[config.mk]
export PLATFORM = asap7
export DESIGN_NAME = rot_addr_gen_flat
export DESIGN_NICKNAME = d
export VERILOG_FILES = /design/src/rtl/rot_pkg.sv /design/src/rtl/rot_addr_gen_if.sv /design/src/rtl/rot_coord_map.sv /design/src/rtl/rot_addr_gen.sv /design/src/flat_wrapper.sv
export SDC_FILE = /design/constraint.sdc
export NUM_CORES = 2
export LEC_CHECK = 0
export BUFFER_PORTS_ARGS = -buffer_cell BUFx2_ASAP7_75t_R
export CAP_MARGIN = 20
export CELL_PAD_IN_SITES_DETAIL_PLACEMENT = 0
export CELL_PAD_IN_SITES_GLOBAL_PLACEMENT = 1
export CORE_MARGIN = 2
export CORE_UTILIZATION = 45
export CORNER = TC
export CTS_BUF_LIST = BUFx4_ASAP7_75t_R BUFx8_ASAP7_75t_R BUFx16f_ASAP7_75t_R
export DETAILED_ROUTE_END_ITERATION = 10
export GPL_TIMING_DRIVEN = 0
export PLACE_DENSITY_LB_ADDON = 0.25
export SYNTH_ARGS = -nofsm -noshare
export SYNTH_HDL_FRONTEND = slang
export SYNTH_SLANG_ARGS = --single-unit
[constraint.sdc]
# times in ps, capacitances in fF
create_clock -name I_ROTAG_PCLK -period 3980 [get_ports I_ROTAG_PCLK]
set_input_delay 199 -clock I_ROTAG_PCLK [delete_from_list [all_inputs] [get_ports I_ROTAG_PCLK]]
set_output_delay 199 -clock I_ROTAG_PCLK [all_outputs]
set_load 2 [all_outputs]
[src/rtl/rot_pkg.sv]
// rot_pkg: shared encodings for the rotation address generator.
//   - quarter-turn MODE encodings, DIR encodings, FSM states
//   - default address/dimension widths
//   - eff_turns(): folds MODE/DIR into clockwise quarter turns
package rot_pkg;

    localparam int ROT_AW = 32;
    localparam int ROT_DW = 16;

    typedef enum logic [1:0] {
        MODE_0   = 2'd0,
        MODE_90  = 2'd1,
        MODE_180 = 2'd2,
        MODE_270 = 2'd3
    } rot_mode_e;

    typedef enum logic {
        DIR_CW  = 1'b0,
        DIR_CCW = 1'b1
    } rot_dir_e;

    typedef enum logic [1:0] {
        ST_IDLE  = 2'd0,
        ST_LATCH = 2'd1,
        ST_RUN   = 2'd2,
        ST_DONE  = 2'd3
    } rot_state_e;

    // Counter-clockwise n turns == clockwise (4-n) turns; the 2-bit
    // truncation supplies the mod 4.
    function automatic logic [1:0] eff_turns(input logic [1:0] mode, input logic dir);
        return (dir == DIR_CCW) ? 2'(3'd4 - {1'b0, mode}) : mode;
    endfunction

endpackage

[src/rtl/rot_addr_gen_if.sv]
// rot_addr_gen_if: address-pair handshake towards the DMA datapath.
//   valid   : address pair valid (master -> slave)
//   ready   : DMA accepts the pair (slave -> master)
//   rd_addr : source pixel address
//   wr_addr : destination pixel address
interface rot_addr_gen_if #(
    parameter int AW = rot_pkg::ROT_AW
);
    logic          valid;
    logic          ready;
    logic [AW-1:0] rd_addr;
    logic [AW-1:0] wr_addr;

    modport master (output valid, output rd_addr, output wr_addr, input ready);
    modport slave  (input valid, input rd_addr, input wr_addr, output ready);
endinterface

[src/rtl/rot_coord_map.sv]
// rot_coord_map: combinational source->destination coordinate mapping.
//   r, c        : source row/col
//   h, w        : source height/width
//   q           : effective clockwise quarter turns
//   row, col    : destination row/col
//   new_h/new_w : rotated image dimensions
module rot_coord_map
    import rot_pkg::*;
#(
    parameter int DW = ROT_DW
) (
    input  logic [DW-1:0] r,
    input  logic [DW-1:0] c,
    input  logic [DW-1:0] h,
    input  logic [DW-1:0] w,
    input  logic [1:0]    q,
    output logic [DW-1:0] row,
    output logic [DW-1:0] col,
    output logic [DW-1:0] new_h,
    output logic [DW-1:0] new_w
);

    always_comb begin
        row = r;
        col = c;
        case (q)
            MODE_90: begin
                row = c;
                col = h - DW'(1) - r;
            end
            MODE_180: begin
                row = h - DW'(1) - r;
                col = w - DW'(1) - c;
            end
            MODE_270: begin
                row = w - DW'(1) - c;
                col = r;
            end
            default: ;
        endcase
    end

    // Odd turn counts swap the image axes.
    assign new_h = q[0] ? w : h;
    assign new_w = q[0] ? h : w;

endmodule

[src/rtl/rot_addr_gen.sv]
// rot_addr_gen: rotation core sequencer. Walks the source image in raster
// order and issues one read/write address pair per pixel over dma.
//   I_ROTAG_PCLK / I_ROTAG_PRESET_N : clock, synchronous active-low reset
//   I_ROTAG_SRC_IMG / DST_IMG       : base addresses
//   I_ROTAG_IMG_H / IMG_W           : source dimensions
//   I_ROTAG_MODE / DIR              : quarter turns, rotation direction
//   I_ROTAG_START                   : level; rising edge starts a job
//   I_ROTAG_SRESET                  : soft reset level
//   dma (master)                    : valid/ready, rd_addr, wr_addr
//   O_ROTAG_NEW_H / NEW_W           : rotated dimensions
//   O_ROTAG_BUSY / DONE             : job in progress / one-cycle end pulse
//   O_ROTAG_CYCLES                  : RUN cycle count
// Optional feature macro: ROTAG_PERF_CNT_EN enables the RUN cycle counter;
// without it O_ROTAG_CYCLES is tied to zero.
module rot_addr_gen
    import rot_pkg::*;
#(
    parameter int AW = ROT_AW,
    parameter int DW = ROT_DW
) (
    input  logic          I_ROTAG_PCLK,
    input  logic          I_ROTAG_PRESET_N,
    input  logic [AW-1:0] I_ROTAG_SRC_IMG,
    input  logic [AW-1:0] I_ROTAG_DST_IMG,
    input  logic [DW-1:0] I_ROTAG_IMG_H,
    input  logic [DW-1:0] I_ROTAG_IMG_W,
    input  logic [1:0]    I_ROTAG_MODE,
    input  logic          I_ROTAG_DIR,
    input  logic          I_ROTAG_START,
    input  logic          I_ROTAG_SRESET,
    rot_addr_gen_if.master dma,
    output logic [DW-1:0] O_ROTAG_NEW_H,
    output logic [DW-1:0] O_ROTAG_NEW_W,
    output logic          O_ROTAG_BUSY,
    output logic          O_ROTAG_DONE,
    output logic [31:0]   O_ROTAG_CYCLES
);

    rot_state_e    state;
    logic          start_q;
    logic [DW-1:0] r_q, c_q, h_q, w_q;
    logic [AW-1:0] src_q, dst_q;
    logic [1:0]    q_q;
    logic [DW-1:0] new_h_q, new_w_q;
    logic          valid_q, busy_q, done_q;

    // In LATCH the map sees the live config so the rotated dimensions can be
    // registered in the same cycle the config is captured.
    logic          in_latch;
    logic [DW-1:0] map_h, map_w, row, col, map_new_h, map_new_w;
    logic [1:0]    map_q;

    assign in_latch = (state == ST_LATCH);
    assign map_h    = in_latch ? I_ROTAG_IMG_H : h_q;
    assign map_w    = in_latch ? I_ROTAG_IMG_W : w_q;
    assign map_q    = in_latch ? eff_turns(I_ROTAG_MODE, I_ROTAG_DIR) : q_q;

    rot_coord_map #(.DW(DW)) u_map (
        .r     (r_q),
        .c     (c_q),
        .h     (map_h),
        .w     (map_w),
        .q     (map_q),
        .row   (row),
        .col   (col),
        .new_h (map_new_h),
        .new_w (map_new_w)
    );

    // 16x16 -> 32 products; the address sums wrap at AW bits.
    logic [2*DW-1:0] prod_rd, prod_wr;
    assign prod_rd = (2*DW)'(r_q) * (2*DW)'(w_q);
    assign prod_wr = (2*DW)'(row) * (2*DW)'(map_new_w);

    assign dma.valid   = valid_q;
    assign dma.rd_addr = src_q + AW'(prod_rd) + AW'(c_q);
    assign dma.wr_addr = dst_q + AW'(prod_wr) + AW'(col);

    logic start_edge, last_px, last_col;
    assign start_edge = I_ROTAG_START & ~start_q;
    assign last_col   = (c_q == w_q - DW'(1));
    assign last_px    = last_col && (r_q == h_q - DW'(1));

    always_ff @(posedge I_ROTAG_PCLK) begin
        if (!I_ROTAG_PRESET_N) begin
            state   <= ST_IDLE;
            start_q <= 1'b0;
            r_q     <= '0;
            c_q     <= '0;
            h_q     <= '0;
            w_q     <= '0;
            src_q   <= '0;
            dst_q   <= '0;
            q_q     <= '0;
            new_h_q <= '0;
            new_w_q <= '0;
            valid_q <= 1'b0;
            busy_q  <= 1'b0;
            done_q  <= 1'b0;
        end else begin
            start_q <= I_ROTAG_START;
            done_q  <= 1'b0;
            if (I_ROTAG_SRESET) begin
                // Abort silently; rotated dimensions stay visible.
                state   <= ST_IDLE;
                valid_q <= 1'b0;
                busy_q  <= 1'b0;
                r_q     <= '0;
                c_q     <= '0;
            end else begin
                case (state)
                    ST_IDLE: if (start_edge) begin
                        state  <= ST_LATCH;
                        busy_q <= 1'b1;
                    end
                    ST_LATCH: begin
                        src_q   <= I_ROTAG_SRC_IMG;
                        dst_q   <= I_ROTAG_DST_IMG;
                        h_q     <= I_ROTAG_IMG_H;
                        w_q     <= I_ROTAG_IMG_W;
                        q_q     <= map_q;
                        new_h_q <= map_new_h;
                        new_w_q <= map_new_w;
                        r_q     <= '0;
                        c_q     <= '0;
                        if (I_ROTAG_IMG_H == '0 || I_ROTAG_IMG_W == '0) begin
                            state  <= ST_DONE;
                            done_q <= 1'b1;
                        end else begin
                            state   <= ST_RUN;
                            valid_q <= 1'b1;
                        end
                    end
                    ST_RUN: if (valid_q && dma.ready) begin
                        if (last_px) begin
                            valid_q <= 1'b0;
                            state   <= ST_DONE;
                            done_q  <= 1'b1;
                        end else if (last_col) begin
                            c_q <= '0;
                            r_q <= r_q + DW'(1);
                        end else begin
                            c_q <= c_q + DW'(1);
                        end
                    end
                    ST_DONE: begin
                        state  <= ST_IDLE;
                        busy_q <= 1'b0;
                    end
                    default: state <= ST_IDLE;
                endcase
            end
        end
    end

    assign O_ROTAG_NEW_H = new_h_q;
    assign O_ROTAG_NEW_W = new_w_q;
    assign O_ROTAG_BUSY  = busy_q;
    assign O_ROTAG_DONE  = done_q;

`ifdef ROTAG_PERF_CNT_EN
    // Counts every RUN cycle including stalls; holds after the job ends.
    logic [31:0] cycles_q;
    always_ff @(posedge I_ROTAG_PCLK) begin
        if (!I_ROTAG_PRESET_N)
            cycles_q <= '0;
        else if (!I_ROTAG_SRESET) begin
            if (state == ST_LATCH)
                cycles_q <= '0;
            else if (state == ST_RUN)
                cycles_q <= cycles_q + 32'd1;
        end
    end
    assign O_ROTAG_CYCLES = cycles_q;
`else
    assign O_ROTAG_CYCLES = '0;
`endif

endmodule

[src/flat_wrapper.sv]
// flat-port wrapper written by rule: the top's interface ports become plain ports
module rot_addr_gen_flat import rot_pkg::*;
#(
    parameter int AW = ROT_AW,
    parameter int DW = ROT_DW
)
  (I_ROTAG_PCLK, I_ROTAG_PRESET_N, I_ROTAG_SRC_IMG, I_ROTAG_DST_IMG, I_ROTAG_IMG_H, I_ROTAG_IMG_W, I_ROTAG_MODE, I_ROTAG_DIR, I_ROTAG_START, I_ROTAG_SRESET, O_ROTAG_NEW_H, O_ROTAG_NEW_W, O_ROTAG_BUSY, O_ROTAG_DONE, O_ROTAG_CYCLES, dma_valid, dma_rd_addr, dma_wr_addr, dma_ready);
  rot_addr_gen_if #(.AW(AW)) dma_i ();
  input  logic I_ROTAG_PCLK;
  input  logic I_ROTAG_PRESET_N;
  input  logic [AW-1:0] I_ROTAG_SRC_IMG;
  input  logic [AW-1:0] I_ROTAG_DST_IMG;
  input  logic [DW-1:0] I_ROTAG_IMG_H;
  input  logic [DW-1:0] I_ROTAG_IMG_W;
  input  logic [1:0] I_ROTAG_MODE;
  input  logic I_ROTAG_DIR;
  input  logic I_ROTAG_START;
  input  logic I_ROTAG_SRESET;
  output logic [DW-1:0] O_ROTAG_NEW_H;
  output logic [DW-1:0] O_ROTAG_NEW_W;
  output logic O_ROTAG_BUSY;
  output logic O_ROTAG_DONE;
  output logic [31:0] O_ROTAG_CYCLES;
  output wire logic [$bits(dma_i.valid)-1:0] dma_valid;
  output wire logic [$bits(dma_i.rd_addr)-1:0] dma_rd_addr;
  output wire logic [$bits(dma_i.wr_addr)-1:0] dma_wr_addr;
  input wire logic [$bits(dma_i.ready)-1:0] dma_ready;
  assign dma_valid = dma_i.valid;
  assign dma_rd_addr = dma_i.rd_addr;
  assign dma_wr_addr = dma_i.wr_addr;
  assign dma_i.ready = dma_ready;
  rot_addr_gen #(.AW(AW), .DW(DW)) u_core (.I_ROTAG_PCLK(I_ROTAG_PCLK), .I_ROTAG_PRESET_N(I_ROTAG_PRESET_N), .I_ROTAG_SRC_IMG(I_ROTAG_SRC_IMG), .I_ROTAG_DST_IMG(I_ROTAG_DST_IMG), .I_ROTAG_IMG_H(I_ROTAG_IMG_H), .I_ROTAG_IMG_W(I_ROTAG_IMG_W), .I_ROTAG_MODE(I_ROTAG_MODE), .I_ROTAG_DIR(I_ROTAG_DIR), .I_ROTAG_START(I_ROTAG_START), .I_ROTAG_SRESET(I_ROTAG_SRESET), .dma(dma_i), .O_ROTAG_NEW_H(O_ROTAG_NEW_H), .O_ROTAG_NEW_W(O_ROTAG_NEW_W), .O_ROTAG_BUSY(O_ROTAG_BUSY), .O_ROTAG_DONE(O_ROTAG_DONE), .O_ROTAG_CYCLES(O_ROTAG_CYCLES));
endmodule
* Yosys cells after proc, flatten, opt, wreduce, memory -nomap -nowiden *
Index checks and enable logic that the tools add are counted.

storage, ports and cells
  bits in registers = 168
  output and inout bits = 131

operators by class
  add/subtract/negate cells = 13
  multiply operators = 2
  equality and inequality tests = 14
  muxes and demuxes = 31
  bitwise gates (word level) = 4
  reduce and logical (&&, ||, !) cells = 15

operator list
  kind                   number
  $mux 16                10
  $pmux 16 s3            2
  $add 32x16->32         2
  $add 32x32->32         2
  $mul 16x16->32         2
  $pmux 16 s2            2
  $sub 16x1->16 const B  4
  $add 16x1->16 const B  2
  $eq 16x16->1           2
  $logic_not 16->1       2
  $sub 16x16->16         2
  $mux 2                 5
  $eq 2x2->1 const B     4
  $mux 1                 8
  $ne 2x1->1 const B     4
  $pmux 2 s4             1
  $reduce_and 4->1       2
  $pmux 1 s2             3
  $reduce_and 3->1       2
  $eq 2x1->1 const B     2
  $ne 2x2->1 const B     2
  $reduce_and 2->1       2
  $reduce_bool 2->1      2
  $not 1->1              3
  other kinds (6)        7

* Logic depth before layout (Yosys ltp) *
  depth after elaboration = 8
  gate-level depth with buffers = 45

* Cells and area by module *
A second synthesis with hierarchy kept.

unflattened totals
  cell total of the unflattened synthesis = 3,949
  area, all modules = 444.165 um2

modules (own cells, without submodules)
  module         times used  cells each  area an instance (um2)
  rot_addr_gen   1           3,453       393.004
  rot_coord_map  1           496         51.161

* Worst setup path before layout *
Ideal clock, no wire load.

  path type = reg-to-output
  start point = reg u_core.state[0]
  end point = out dma_wr_addr[31]
  data arrival time = 1,474.1 ps
  required time = 3,781.0 ps
  setup slack = 2,306.9 ps
  stages on the path, launching flop included = 45
  path buffers = 5
  cells stage by stage = DFFHQNx1 -> INVx2 -> BUFx6f -> NAND2x1 -> BUFx2 -> BUFx2 -> NOR2x1 -> AO21x1 -> BUFx2 -> FAx1 -> INVx1 -> FAx1 -> AOI211x1 -> OR5x1 -> AOI21x1 -> AO221x1 -> OA31x2 -> OA22x2 -> [9 not listed] -> FAx1 -> FAx1 -> INVx1 -> FAx1 -> INVx1 -> FAx1 -> XNOR2x2 -> AO21x1 -> OA222x2 -> OA21x2 -> AO211x2 -> AO221x1 -> AO22x1 -> NAND3x1 -> AND3x1 -> AO32x1 -> XNOR2x2 -> XNOR2x2

on the way
  longest elaborated chain between the ends = 8
  elaborated cells between the ends (all ways) = 17
  classes of those cells = add/sub (6); mul (1); eq/ne (4); mux (6)

RTL lines
  element                            RTL line             text
  start: declaration                 rot_addr_gen.sv:39   rot_state_e state;
  start signal: assignment           rot_addr_gen.sv:86   state <= ST_IDLE;
  start signal: assignment           rot_addr_gen.sv:105  state <= ST_IDLE;
  start signal: assignment           rot_addr_gen.sv:113  state <= ST_LATCH;
  $eq 2x1->1 (*)                     rot_addr_gen.sv:53   assign in_latch = (state == ST_LATCH);
  $mux 16 (on tied branches)         n/a
  $sub 16x1->16 (on tied branches)   n/a
  $sub 16x16->16 (on tied branches)  n/a
  $pmux 16 s3                        rot_coord_map.sv:26  case (q)
  $mul 16x16->32                     rot_addr_gen.sv:73   assign prod_wr = (2*DW)'(row) * (2*DW)'(map_new_w);
  $add 32x32->32                     rot_addr_gen.sv:77   assign dma.wr_addr = dst_q + AW'(prod_wr) + AW'(col);
  $add 32x16->32 (*)                 rot_addr_gen.sv:77
  end: declaration                   flat_wrapper.sv:26   output wire logic [$bits(dma_i.wr_addr)-1:0] dma_wr_addr;

Every way passes the cells marked *; elsewhere a longest branch is shown, timed or not.

* Worst setup path in the final report *
  start point = reg u_core.state[1]
  end point = out dma_wr_addr[31]

The elaborated chain is that of the path after synthesis.

==> impl_results.md <==
- Via density per instance: 7.37
- Crit Path Max Fanout: 10
- RSZ-0062 raised after global routing: no
- Clock buffer count from CTS: 17
- Commonest non-fill, non-tap cell in the layout: INVx1
- Port Buf Inserts: 202
- DRC: 0
- Placed Area: 459 sq um
- Io pins: 235
- Worst-path clk slew: 19 ps
- Minimum clock period: 2002 ps
- Area leader, netlist: FAx1
- Die Area: 1230 sq um
- Syn avg cell area: 0.113 sq um
- Hold Path Class: flip-flop to flip-flop
- Top_reg_cell synth: DFFHQNx1
- Die Y-Extent: 35.1 um
- Synth top area share: 0.221
- Worst endpoint required time: 3781 ps
- Hold WS: 76.4 ps
- Syn Std Cell Area: 435 sq um
- P_leak: 476 nW
- CTS Hold Bufs: 0
- CTS Root Cell: BUFx8
- Grt M4 use: 0.0352
- Fmax: 500 MHz
- Vias post-DR: 32335
- Final ANT Viol Nets: 0
- Startpoint Class: flip-flop
- Post-Synthesis Cells: 3838
- Power Dens Cells: 572 nW/um^2
- Async SR Flop Fraction: 0
- CORE AREA: 954 sq um
- Wire per inst: 2.75 um
- Detail Placement HPWL: 10200 um
- Largest net degree at the start of global routing: 18
- Congestion Overflow GR: 0
- Gates resized, CTS repair: 0
- M2 Track Usage GR: 0.273
- Final hold vios: 0
- First-pass GRT wire length: 17900 um
- Yosys warns: 1
- Max cap viols: 0
- Outcome: complete, no violations
- Relative slew slack: 0.512
- Peak VDD IR: 0.394 mV
- RePlAce Congestion: 0.618
- Post-CTS setup buffers: 0
- Area Growth Syn to Fin: 7.46%
- Crit end category: primary output
- Nets: 4666
- GRT Max-Usage Layer: M2
- Crit Path Class: flip-flop to primary output
- CTS Buffer Depth: 2
- CP top delay family: compound AO/OA/AOI/OAI gates
- Gr usage total: 0.118
- Sink Count: 168
- Worst endpoint data arrival time: 1803 ps
- Finish-stage setup viols: 0
- Final max-slew violation count: 0
- Worst-Skew Late Latency: 104 ps
- Seq/Total Area, Yosys: 0.113
- Worst hold path stage count: 2
- Crit path buf inv count: 10
- Critical Path Max Stage Delay: 98 ps
- Final period util: 0.503
- Final worst setup slack: 1978 ps
- M3 GRT Util: 0.242
- Worst slew pin tran: 156 ps
- Starting density of the core: 0.456
- Synth unique cells: 44
- Die width: 35.1 um
- Clk_skew: 29.3 ps
- Ratio of cells with drive above 1 in the final layout: 0.407
- Top post-synthesis cells by area: FAx1, DFFHQNx1, XNOR2x2
- R2R cell count: 14
- Design area: 467 sq um
- Starting DRC count in detailed routing: 715
- CTS tree: built
- CP Depth: 44
- Sum Neg Setup Slack: 0 ps
- Commonest cells after routing, fill and taps aside: INVx1, FAx1, BUFx2
- Routed wire length: 12100 um
- Worst path slowest cell: FAx1
- Setup slack at placement: 2093 ps
- Most used cell, CP: FAx1
- Layout fillers: 5579
- Depth of the CTS H-tree: 4
- Row count: 114
- Register bit total from synthesis: 168
- N_diodes: 0
- 1st-pass router iterations: 4
- Vias in the first global route: 29562
metrics by stage:
stage / power (mW) / instances / util
after global routing: 0.277 / 4389 / 0.490
after global placement: 0.209 / 4357 / 0.482
after detailed placement: 0.210 / 4357 / 0.482
final: 0.267 / 4389 / 0.490
after CTS: 0.268 / 4389 / 0.490
after floorplan: 0.183 / 3869 / -
layout make-up:
type / count / area [sq um] / area share
clock inverter: 14 / 2.41 / 0.00515
buffer: 266 / 19.8 / 0.0424
tie: 32 / 1.40 / 0.00299
multi-input combinational: 2674 / 334 / 0.715
clock buffer: 18 / 5.63 / 0.0120
inverter: 729 / 31.9 / 0.0682
timing repair buffer: 202 / 14.7 / 0.0315
tap: 286 / 8.34 / 0.0178
sequential: 168 / 49.0 / 0.105
state kept, by name, indices dropped and copies added, names as in the netlist:
register	count
u_core.O_ROTAG_NEW_W	16
u_core.q_q	2
u_core.O_ROTAG_DONE	1
u_core.state	2
u_core.h_q	16
u_core.c_q	16
u_core.dma.valid	1
u_core.start_q	1
u_core.src_q	32
u_core.O_ROTAG_BUSY	1
u_core.w_q	16
u_core.O_ROTAG_NEW_H	16
u_core.dst_q	32
u_core.r_q	16
routing by layer:
metal,vias to the layer above,wire (um)
M3,2021,5980
M4,228,1310
M6,0,1
M7,-,0
M5,2,309
M2,18843,4450
M1,11241,-
cell families (layout without fill, tap and decap cells):
logic type | Yosys count | count (layout) | synth area share
AOI/OAI and AO/OA | 554 | 554 | 0.143
other | 1 | 32 | 0.000101
and+or+nand+nor | 1232 | 1232 | 0.255
DFF | 168 | 168 | 0.113
adders and majority gates | 533 | 533 | 0.240
xor gates and xnor gates | 355 | 355 | 0.131
buffers and inverters | 995 | 1229 | 0.119
report_power, final:
part           switching, mW  total, mW  internal, mW  leakage [nW]
sequential           0.00159     0.0540        0.0524          37.0
combinational         0.0827      0.153        0.0703           428
clock                 0.0270     0.0598        0.0328          10.9
cells in the mapped netlist (63+ instances only):
master,number
INVx1,728
FAx1,472
AND2x2,283
NAND2x1,283
NOR2x1,259
BUFx2,250
XNOR2x2,218
OR2x2,174
DFFHQNx1,168
OA211x2,151
AO21x1,140
XOR2x2,134
OA21x2,110
AND3x1,100
OR3x1,63
worst reg2reg max path, stage by stage (launching register included):
cell	delay [ps]
DFFHQNx1	68
BUFx2	45
XNOR2x2	44
XNOR2x2	28
OA211x2	26
AND5x1	39
AND4x1	29
AND4x1	42
NAND2x1	17
OA31x2	37
OR5x1	66
OR2x2	33
OR3x1	35
XOR2x2	37
AND2x4	18
path summary, 6_finish.rpt:
kind / startpoint / end / slack, ps
worst min register to register: u_core.dma.valid / u_core.dma.valid / 76
worst max-delay path: u_core.state[1] / dma_wr_addr[31] / 1978
worst max register to register: u_core.c_q[2] / u_core.r_q[15] / 3380
worst min-delay path: u_core.dma.valid / u_core.dma.valid / 76
(Power assumes the default switching activity.)
